$ cat src/rtl/vote_collector.sv
// Vote collector: synchronises and debounces raw voter buttons, then latches one vote per voter
// inside a timed session. Optional build macro VOTE_RETRACT_EN turns presses into vote toggles.
module vote_collector #(
    parameter int unsigned N_VOTERS        = 4,
    parameter int unsigned DEBOUNCE_CYCLES = 16,
    parameter int unsigned WINDOW_CYCLES   = 1000
) (
    input  logic                                 clk,
    input  logic                                 rst,
    input  logic                                 start,
    input  logic [N_VOTERS-1:0]                  btn,
    output logic [N_VOTERS-1:0]                  vote,
    output logic [N_VOTERS-1:0]                  voted,
    output logic                                 session_open,
    output logic                                 done,
    output logic [$clog2(WINDOW_CYCLES+1)-1:0]   time_left
);

    localparam int unsigned TW = $clog2(WINDOW_CYCLES + 1);
    localparam int unsigned CW = $clog2(DEBOUNCE_CYCLES + 1);

    typedef enum logic [1:0] {
        S_IDLE   = 2'd0,
        S_OPEN   = 2'd1,
        S_CLOSED = 2'd2
    } state_t;

    state_t                state_q, state_d;
    logic [N_VOTERS-1:0]   sync1_q, sync1_d;
    logic [N_VOTERS-1:0]   sync2_q, sync2_d;
    logic [N_VOTERS-1:0]   level_q, level_d;
    logic [N_VOTERS-1:0]   level_prev_q, level_prev_d;
    logic [CW-1:0]         cnt_q [N_VOTERS];
    logic [CW-1:0]         cnt_d [N_VOTERS];
    logic [N_VOTERS-1:0]   vote_q, vote_d;
    logic [N_VOTERS-1:0]   voted_q, voted_d;
    logic                  open_q, open_d;
    logic                  done_q, done_d;
    logic [TW-1:0]         time_left_q, time_left_d;
    logic [N_VOTERS-1:0]   press_c;
    logic                  close_c;

    // Input path: two-flop synchroniser, then a per-bit stability counter.
    // The level flips after the synced value has disagreed with it on DEBOUNCE_CYCLES+1 edges.
    always_comb begin
        sync1_d      = btn;
        sync2_d      = sync1_q;
        level_d      = level_q;
        level_prev_d = level_q;
        for (int unsigned k = 0; k < N_VOTERS; k++) begin
            cnt_d[k] = cnt_q[k];
            if (sync2_q[k] == level_q[k]) begin
                cnt_d[k] = '0;
            end else if (cnt_q[k] == CW'(DEBOUNCE_CYCLES)) begin
                level_d[k] = sync2_q[k];
                cnt_d[k]   = '0;
            end else begin
                cnt_d[k] = cnt_q[k] + CW'(1);
            end
        end
        press_c = level_q & ~level_prev_q;
    end

    // Session control and vote latching.
    always_comb begin
        state_d     = state_q;
        vote_d      = vote_q;
        voted_d     = voted_q;
        time_left_d = time_left_q;
        done_d      = 1'b0;
        close_c     = 1'b0;
        case (state_q)
            S_IDLE, S_CLOSED: begin
                if (start) begin
                    state_d     = S_OPEN;
                    vote_d      = '0;
                    voted_d     = '0;
                    time_left_d = TW'(WINDOW_CYCLES);
                end
            end
            S_OPEN: begin
                time_left_d = time_left_q - TW'(1);
`ifdef VOTE_RETRACT_EN
                vote_d  = vote_q ^ press_c;
                voted_d = voted_q | press_c;
                close_c = (time_left_q == TW'(1));
`else
                vote_d  = vote_q | (press_c & ~voted_q);
                voted_d = voted_q | press_c;
                close_c = (time_left_q == TW'(1)) || (&voted_d);
`endif
                if (close_c) begin
                    state_d = S_CLOSED;
                    done_d  = 1'b1;
                end
            end
            default: begin
                state_d = S_IDLE;
            end
        endcase
        open_d = (state_d == S_OPEN);
    end

    always_ff @(posedge clk) begin
        if (rst) begin
            state_q      <= S_IDLE;
            sync1_q      <= '0;
            sync2_q      <= '0;
            level_q      <= '0;
            level_prev_q <= '0;
            for (int unsigned k = 0; k < N_VOTERS; k++) begin
                cnt_q[k] <= '0;
            end
            vote_q       <= '0;
            voted_q      <= '0;
            open_q       <= 1'b0;
            done_q       <= 1'b0;
            time_left_q  <= '0;
        end else begin
            state_q      <= state_d;
            sync1_q      <= sync1_d;
            sync2_q      <= sync2_d;
            level_q      <= level_d;
            level_prev_q <= level_prev_d;
            for (int unsigned k = 0; k < N_VOTERS; k++) begin
                cnt_q[k] <= cnt_d[k];
            end
            vote_q       <= vote_d;
            voted_q      <= voted_d;
            open_q       <= open_d;
            done_q       <= done_d;
            time_left_q  <= time_left_d;
        end
    end

    assign vote         = vote_q;
    assign voted        = voted_q;
    assign session_open = open_q;
    assign done         = done_q;
    assign time_left    = time_left_q;

endmodule

$ cat config.mk
export PLATFORM = asap7
export DESIGN_NAME = vote_collector
export DESIGN_NICKNAME = d
export VERILOG_FILES = /design/src/rtl/vote_collector.sv
export SDC_FILE = /design/constraint.sdc
export NUM_CORES = 1
export LEC_CHECK = 0
export BUFFER_PORTS_ARGS = -buffer_cell BUFx2_ASAP7_75t_R
export CAP_MARGIN = 10
export CORE_ASPECT_RATIO = 0.75
export CORE_MARGIN = 0.5
export CORE_UTILIZATION = 35
export CORNER = TC
export DETAILED_ROUTE_END_ITERATION = 7
export PLACE_DENSITY_LB_ADDON = 0.12
export SKIP_LAST_GASP = 1
export SYNTH_ARGS = -nofsm -noshare
export SYNTH_HDL_FRONTEND = slang
export SYNTH_SLANG_ARGS = --single-unit
export TNS_END_PERCENT = 1
$ cat constraint.sdc
# times in ps, capacitances in fF
create_clock -name clk -period 300 [get_ports clk]
set_input_delay 15 -clock clk [delete_from_list [all_inputs] [get_ports clk]]
set_output_delay 15 -clock clk [all_outputs]
set_load 5 [all_outputs]
==> impl_metrics.ini, run 1 <==
[clocking]
tritoncts.num_buffers = 9
ctsLongestPathBuffers = 2
cts.sinks = 57
cts_tree = done
clk_latency_ps = 60
postCtsSetupBuffers = 0
cell_at_the_root_of_the_clock_tree = BUFx4_ASAP7_75t_R
cts_max_level = 3
clkTransAtPathRegs_ps = 19
ctsResizeCount = 0
cts_hold_repair.buffers = 11

[worst_hold_path]
worstHoldPathType = in -> reg

[detailed_routing]
drt-wirelength-per-cell_um = 1.39
drt-initial-drc-count = 62
drt_first_pass_iters = 2
remaining_drc_errors = 0
residual_antenna_violating_net_count_after_detailed_routing = 0
totalWireLength_um = 489
wl_m2_um = 240
num_vias = 1968
routed-wl-m3_um = 209
vias_cell = 5.61
detailroute.wirelength.m4_um = 29

[floorplan]
floorplan.io_pins = 27
core-area_um2 = 94.0
num_rows = 31
initial_core_util = 0.357
die_x_um = 12.3
dieArea_um2 = 117
chipHeight_um = 9.48

[global_route]
global_route.usage.total = 0.0576
grt_start_max_net_pins = 17
grt_remaining_overflow = 0
grt_pass1_wl_um = 814
first_global_vias = 1871

[placement]
place_area_um2 = 37.2
finalWeightedCongestion = 0.504
detailed_place_hpwl_um = 351
placement.io_buffers = 26
placedCellCount = 324

[power]
power.share.combinational = 0.129
clock_power_share = 0.386
irDropWorstVdd_v = 0.00537
power.sequential.fraction = 0.485
power.switching_mw = 0.122
cellInternalPower_mw = 0.380
static_power_due_to_leakage_nw = 36.5
power.share.switching = 0.242
cellPowerDensity_mw_per_mm2 = 12600

[timing]
slew_viol_final = 0
finalSetupViolCount = 0
maxClockFrequency_ghz = 4.15
post-route-period-util = 0.802
worst_slew_pin_slew_ps = 86.5
unrepaired_setup_endpoints_after_global_routing = false
layout_min_cycle_time_ps = 241
tns_ps = 0
slew_headroom = 0.730
finalHoldViolCount = 0
finClkSkew_ps = 3.15

[logic_synthesis]
synthXorXnorAreaFrac = 0.101
post_synth_and_or_nand_nor_area_fraction = 0.244
synth.yosys.seq_area_share = 0.495
synth_compound_gate_area_share = 0.104
syn-num-nets = 245
post_synth.cell_area_avg_um2 = 0.141
yosys_warnings = 1
synth_adder_area_share = 0
netlist_instances = 238
netlist_area_um2 = 33.6
synth.distinct_cells = 26
largest_family_of_logic_cells_by_synthesized_area = simple AND/OR/NAND/NOR gates
yosys_register_bits = 57

[critical_path]
worst_r2r_endpoint = time_left[7]$_SDFFE_PP0P_
end_kind = flip-flop
worstPathBufferInverterCount = 0
setup.worst_path.class = reg -> reg
crit_path_start_kind = flip-flop
worst_r2r_startpoint = time_left[2]$_SDFFE_PP0P_
reg2regPathDepth = 5
timing.critical_path.to = time_left[7]$_SDFFE_PP0P_
critPathMaxFanout = 6
cp_cell_sequence = AND4x1 > AND3x4 > AND4x2 > XNOR2x1 > OA21x2
critical_path_cell_count = 5
timing.critical_path.from = time_left[2]$_SDFFE_PP0P_
cp_slowest_stage_delay_ps = 70
cp_slowest_cell = DFFHQNx1_ASAP7_75t_R
critical_path_required_ps = 349
arrival_worst_endpoint_ps = 290
minimum_setup_slack_among_reg_to_reg_paths_ps = 59
cpLargestDelayFamily = simple AND/OR/NAND/NOR gates

[final_layout]
antennaDiodeCount = 0
stdcell_area_um2 = 39.9
drive_above_1_share = 0.391
final_core_utilization = 0.425
synthToLayoutAreaGrowth_pct = 18.9
layout.nets = 291
non_filler_instance_count_after_layout = 351

[flow_run]
max_cap_viol_count = 0

[run_status]
outcome = finished clean
[worst min-delay path by stage]
stage	from	endpoint	slack, ps	cells past startpoint
global placement	btn[2]	sync1_q[2]$_SDFF_PP0_	38	2
finish	start	voted[3]$_SDFFE_PP0P_	5	4
CTS	btn[2]	sync1_q[2]$_SDFF_PP0_	3	4
floorplan	btn[0]	sync1_q[0]$_SDFF_PP0_	21	1
detailed placement	btn[0]	sync1_q[0]$_SDFF_PP0_	38	2
global route	btn[2]	sync1_q[2]$_SDFF_PP0_	2	4
[flip-flops by register name, summed over array words and instances, names as in the netlist]
signal and count:
cnt_q 20, done 1, level_prev_d 4, level_prev_q 4, session_open 1, state_q 1
sync1_q 4, sync2_q 4, time_left 10, vote 4, voted 4
[cells in the mapped netlist]
| cell type | number | area, um2 |
|---|---|---|
| DFFHQNx1_ASAP7_75t_R | 57 | 16.6 |
| INVx1_ASAP7_75t_R | 34 | 1.49 |
| AND3x1_ASAP7_75t_R | 24 | 2.10 |
| AND2x2_ASAP7_75t_R | 17 | 1.49 |
| NOR2x1_ASAP7_75t_R | 14 | 1.22 |
| OA21x2_ASAP7_75t_R | 11 | 1.12 |
| XOR2x2_ASAP7_75t_R | 11 | 1.76 |
| NAND2x1_ASAP7_75t_R | 10 | 0.875 |
| XNOR2x2_ASAP7_75t_R | 9 | 1.44 |
| AO21x1_ASAP7_75t_R | 7 | 0.612 |
| OAI21x1_ASAP7_75t_R | 7 | 0.816 |
| OR3x1_ASAP7_75t_R | 7 | 0.612 |
| AND4x1_ASAP7_75t_R | 5 | 0.510 |
| BUFx2_ASAP7_75t_R | 4 | 0.292 |
| OA211x2_ASAP7_75t_R | 4 | 0.467 |
| AND5x1_ASAP7_75t_R | 3 | 0.350 |
| AOI21x1_ASAP7_75t_R | 3 | 0.350 |
| AND4x2_ASAP7_75t_R | 2 | 0.233 |
| OR4x1_ASAP7_75t_R | 2 | 0.204 |
| AND2x4_ASAP7_75t_R | 1 | 0.146 |
| AND3x4_ASAP7_75t_R | 1 | 0.204 |
| AO32x1_ASAP7_75t_R | 1 | 0.117 |
| INVx5_ASAP7_75t_R | 1 | 0.102 |
| NOR3x1_ASAP7_75t_R | 1 | 0.160 |
| OR2x2_ASAP7_75t_R | 1 | 0.0875 |
| XNOR2x1_ASAP7_75t_R | 1 | 0.175 |
[worst min-delay path: cells and delay by family]
family | cells | cell delay [ps]
buffers and inverters | 2 | 32
AOI/OAI and AO/OA | 2 | 33
[cell type report]
type,count,area [um2]
Fill cell,478,54.1
Sequential cell,57,16.6
Multi-Input combinational cell,142,15.1
Timing Repair Buffer,39,2.93
Clock buffer,16,1.91
Tap cell,62,1.81
Inverter,35,1.59
[metal layers]
metal | track usage | part of all wire
M2 | 0.140 | 0.49
M3 | 0.0928 | 0.43
M4 | 0.0347 | 0.059
M5 | 0.0185 | 0.022
M6 | 0 | 0
M7 | 0 | 0
[cells in the final DEF (no fill, tap or decap)]
master | synthesis | layout
OA21x2_ASAP7_75t_R | 11 | 11
BUFx10_ASAP7_75t_R | 0 | 3
NOR2x1_ASAP7_75t_R | 14 | 14
BUFx6f_ASAP7_75t_R | 0 | 1
AND3x1_ASAP7_75t_R | 24 | 24
BUFx4f_ASAP7_75t_R | 0 | 2
AO32x1_ASAP7_75t_R | 1 | 1
BUFx4_ASAP7_75t_R | 0 | 9
AOI21x1_ASAP7_75t_R | 3 | 3
OA211x2_ASAP7_75t_R | 4 | 4
AND2x4_ASAP7_75t_R | 1 | 1
INVx1_ASAP7_75t_R | 34 | 34
OR4x1_ASAP7_75t_R | 2 | 2
NAND2x1_ASAP7_75t_R | 10 | 10
AND4x2_ASAP7_75t_R | 2 | 2
NOR3x1_ASAP7_75t_R | 1 | 1
AND5x1_ASAP7_75t_R | 3 | 3
AND4x1_ASAP7_75t_R | 5 | 5
AND2x2_ASAP7_75t_R | 17 | 17
OAI21x1_ASAP7_75t_R | 7 | 7
AO21x1_ASAP7_75t_R | 7 | 7
XOR2x2_ASAP7_75t_R | 11 | 11
BUFx3_ASAP7_75t_R | 0 | 1
OR2x2_ASAP7_75t_R | 1 | 1
XNOR2x2_ASAP7_75t_R | 9 | 9
BUFx2_ASAP7_75t_R | 4 | 39
DFFHQNx1_ASAP7_75t_R | 57 | 57
AND3x4_ASAP7_75t_R | 1 | 1
XNOR2x1_ASAP7_75t_R | 1 | 1
INVx5_ASAP7_75t_R | 1 | 1
OR3x1_ASAP7_75t_R | 7 | 7
[through the flow]
stage	total power, mW	hold WS (ps)	setup slack [ps]
3_3_place_gp	0.315	37.7	58.3
5_1_grt	0.518	1.65	54.3
4_1_cts	0.508	3.23	60.3
3_5_place_dp	0.315	37.8	57.7
6_report	0.502	5.22	59.3
2_1_floorplan	0.302	21.0	68.2
[logic make-up (layout without fill, tap and decap cells)]
kind of cell,Yosys count,in the layout
buffers and inverters,39,90
XOR/XNOR,21,21
AO/OA/AOI/OAI,33,33
flip-flops,57,57
AND/OR/NAND/NOR,88,88
[power groups by stage]
stage	clock network, mW	logic, mW	registers (mW)
2_1_floorplan	0	0.0512	0.251
3_3_place_gp	0	0.0632	0.252
3_5_place_dp	0	0.0630	0.252
4_1_cts	0.199	0.0656	0.243
5_1_grt	0.206	0.0682	0.244
6_report	0.194	0.0650	0.244
Power figures use the tool's default switching activity.
==> inputs of run 2 (changes only) <==
clock period = 190 ps   (was 300 ps; I/O delays follow)
==> run 2 against run 1 <==
Compared with the run above: the flow now finishes with violations (negative setup slack); non-clock buffer count is 43 higher; cell count up 12%; power rose by 63%; combinational power rose by 100%; count of clock-buffer cells in the layout decreased by 3; sequential cell count stayed put; sequential share of layout area fell by 3.5 points; largest cell class unchanged; highest routed layer unchanged.
==> impl_metrics.ini, run 2 (same netlist as run 1, synthesis figures left out) <==
[critical_path]
worst_r2r_startpoint = time_left[2]$_SDFFE_PP0P_
critPathMaxFanout = 6
timing.critical_path.to = time_left[7]$_SDFFE_PP0P_
setup.worst_path.class = reg -> reg
end_kind = flip-flop
worstPathBufferInverterCount = 0
cp_cell_sequence = AND4x1 > AND3x4 > AND4x2 > XNOR2x1 > OA21x2
critical_path_required_ps = 239
cp_slowest_stage_delay_ps = 57
worst_r2r_endpoint = time_left[7]$_SDFFE_PP0P_
cpLargestDelayFamily = simple AND/OR/NAND/NOR gates
cp_slowest_cell = DFFHQNx1_ASAP7_75t_R
critical_path_cell_count = 5
crit_path_start_kind = flip-flop
minimum_setup_slack_among_reg_to_reg_paths_ps = -27
timing.critical_path.from = time_left[2]$_SDFFE_PP0P_
arrival_worst_endpoint_ps = 266
reg2regPathDepth = 5

[final_layout]
final_core_utilization = 0.464
layout.filler_cells = 517
largest_reg_by_ff_count = cnt_q
stdcell_area_um2 = 43.6
flip_flop_count_of_the_largest_register_all_copies_and_words_added = 20
non_filler_instance_count_after_layout = 394
layout.nets = 334
drive_above_1_share = 0.470
final_cell_mix = DFFHQNx1_ASAP7_75t_R, BUFx2_ASAP7_75t_R, BUFx3_ASAP7_75t_R, INVx1_ASAP7_75t_R, AND3x1_ASAP7_75t_R
synthToLayoutAreaGrowth_pct = 30.0
antennaDiodeCount = 0
final_common_cell = DFFHQNx1_ASAP7_75t_R

[global_route]
grt_pass1_wl_um = 901
most_utilized_layer_in_the_global_route_result = M2
grtUsagem4 = 0.0333
first_global_vias = 2104
grt.m2_usage = 0.158
grt_util_m3 = 0.102
grt_remaining_overflow = 0
global_route.usage.total = 0.0630
grt_start_max_net_pins = 14

[detailed_routing]
num_vias = 2199
detailroute.wirelength.m4_um = 31
residual_antenna_violating_net_count_after_detailed_routing = 0
drt-wirelength-per-cell_um = 1.34
totalWireLength_um = 527
remaining_drc_errors = 0
wl_m2_um = 265
vias_cell = 5.58
drt-initial-drc-count = 14
routed-wl-m3_um = 217
drt_first_pass_iters = 3

[placement]
place_area_um2 = 40.4
placement.io_buffers = 26
finalWeightedCongestion = 0.502
placedCellCount = 361
detailed_place_hpwl_um = 389
place_ws_ps = -31.1

[clocking]
ctsResizeCount = 0
cell_at_the_root_of_the_clock_tree = BUFx4_ASAP7_75t_R
clkTransAtPathRegs_ps = 21
ctsLongestPathBuffers = 2
clk_latency_ps = 61
cts.sinks = 57
tritoncts.num_buffers = 9
cts_max_level = 3
cts_tree = done

[timing]
setup_slack_ps = -27.4
post-route-period-util = 1.14
maxClockFrequency_ghz = 4.60
finClkSkew_ps = 3.59
layout_min_cycle_time_ps = 217
slew_viol_final = 0
worst_slew_pin_slew_ps = 54.9
finalSetupViolCount = 21
finalHoldViolCount = 0
slew_headroom = 0.829
unrepaired_setup_endpoints_after_global_routing = true

[power]
irDropWorstVdd_v = 0.0103
power.switching_mw = 0.206
power.share.combinational = 0.160
power.sequential.fraction = 0.463
static_power_due_to_leakage_nw = 43.5
clock_power_share = 0.376
cellInternalPower_mw = 0.610
cellPowerDensity_mw_per_mm2 = 18700
power.share.switching = 0.253

[worst_hold_path]
worstHoldPathType = in -> reg

[floorplan]
num_rows = 31
floorplan.io_pins = 27
dieArea_um2 = 117
initial_core_util = 0.357
chipHeight_um = 9.48
core-area_um2 = 94.0
die_x_um = 12.3

[run_status]
failing_checks = negative setup slack
outcome = finished, violations left

[flow_run]
max_cap_viol_count = 0
==> run 2: changes by cell type in the layout (fill, tap and decap cells not counted) <==
cell	before	now
BUFx10_ASAP7_75t_R	3	0
BUFx2_ASAP7_75t_R	39	42
BUFx24_ASAP7_75t_R	0	1
BUFx3_ASAP7_75t_R	1	39
BUFx4f_ASAP7_75t_R	2	3
INVx3_ASAP7_75t_R	0	3
==> run 2: layout make-up <==
| cell class | instances | area, um2 | share of cell area |
|---|---|---|---|
| Multi-Input combinational cell | 142 | 15.1 | 0.345 |
| Clock inverter | 3 | 0.219 | 0.00501 |
| Inverter | 35 | 1.59 | 0.0364 |
| Sequential cell | 57 | 16.6 | 0.381 |
| Timing Repair Buffer | 82 | 6.62 | 0.152 |
| Clock buffer | 13 | 1.71 | 0.0391 |
| Tap cell | 62 | 1.81 | 0.0414 |
==> run 2: routing by layer <==
metal	vias to the layer above	part of all wire
M1	954	-
M2	1160	0.50
M3	59	0.41
M4	26	0.059
M5	0	0.027
M6	0	0
M7	-	0
==> run 2: power groups by stage <==
stage / Sequential (mW) / Clock [mW] / Combinational, mW
after floorplan: 0.397 / 0 / 0.0808
after global placement: 0.392 / 0 / 0.125
after detailed placement: 0.392 / 0 / 0.125
after CTS: 0.378 / 0.312 / 0.132
after global routing: 0.378 / 0.325 / 0.137
final: 0.378 / 0.307 / 0.131
==> run 2: worst min-delay path by stage <==
stage / start / end / slack, ps / cells after the start
after floorplan: btn[0] / sync1_q[0]$_SDFF_PP0_ / 16 / 1
after global placement: btn[2] / sync1_q[2]$_SDFF_PP0_ / 32 / 2
after detailed placement: btn[2] / sync1_q[2]$_SDFF_PP0_ / 32 / 2
after CTS: rst / level_prev_q[2]$_SDFF_PP0_ / 9 / 4
after global routing: rst / level_prev_q[1]$_SDFF_PP0_ / 8 / 4
final: rst / level_prev_q[3]$_SDFF_PP0_ / 9 / 4
==> run 2: timing repair <==
item	in CTS	in global routing
endpoints found under the setup margin	24	33
pin swaps	3	0
endpoints found under the hold margin	19	0
setup buffers	1	0
gates cloned	0	0
hold buffers	16	0
==> run 2: stage by stage <==
stage / TNS, ps / hold WS, ps / power, mW
floorplan: -263 / 15.5 / 0.477
global placement: -169 / 32.2 / 0.517
detailed placement: -189 / 32.2 / 0.517
CTS: -219 / 8.98 / 0.822
global route: -394 / 8.40 / 0.841
finish: -220 / 8.97 / 0.816
==> run 2: tightest hold or removal path: cells and delay by family <==
kind / cells / cell delay, ps
buf+inv: 3 / 60
simple gates: 1 / 14
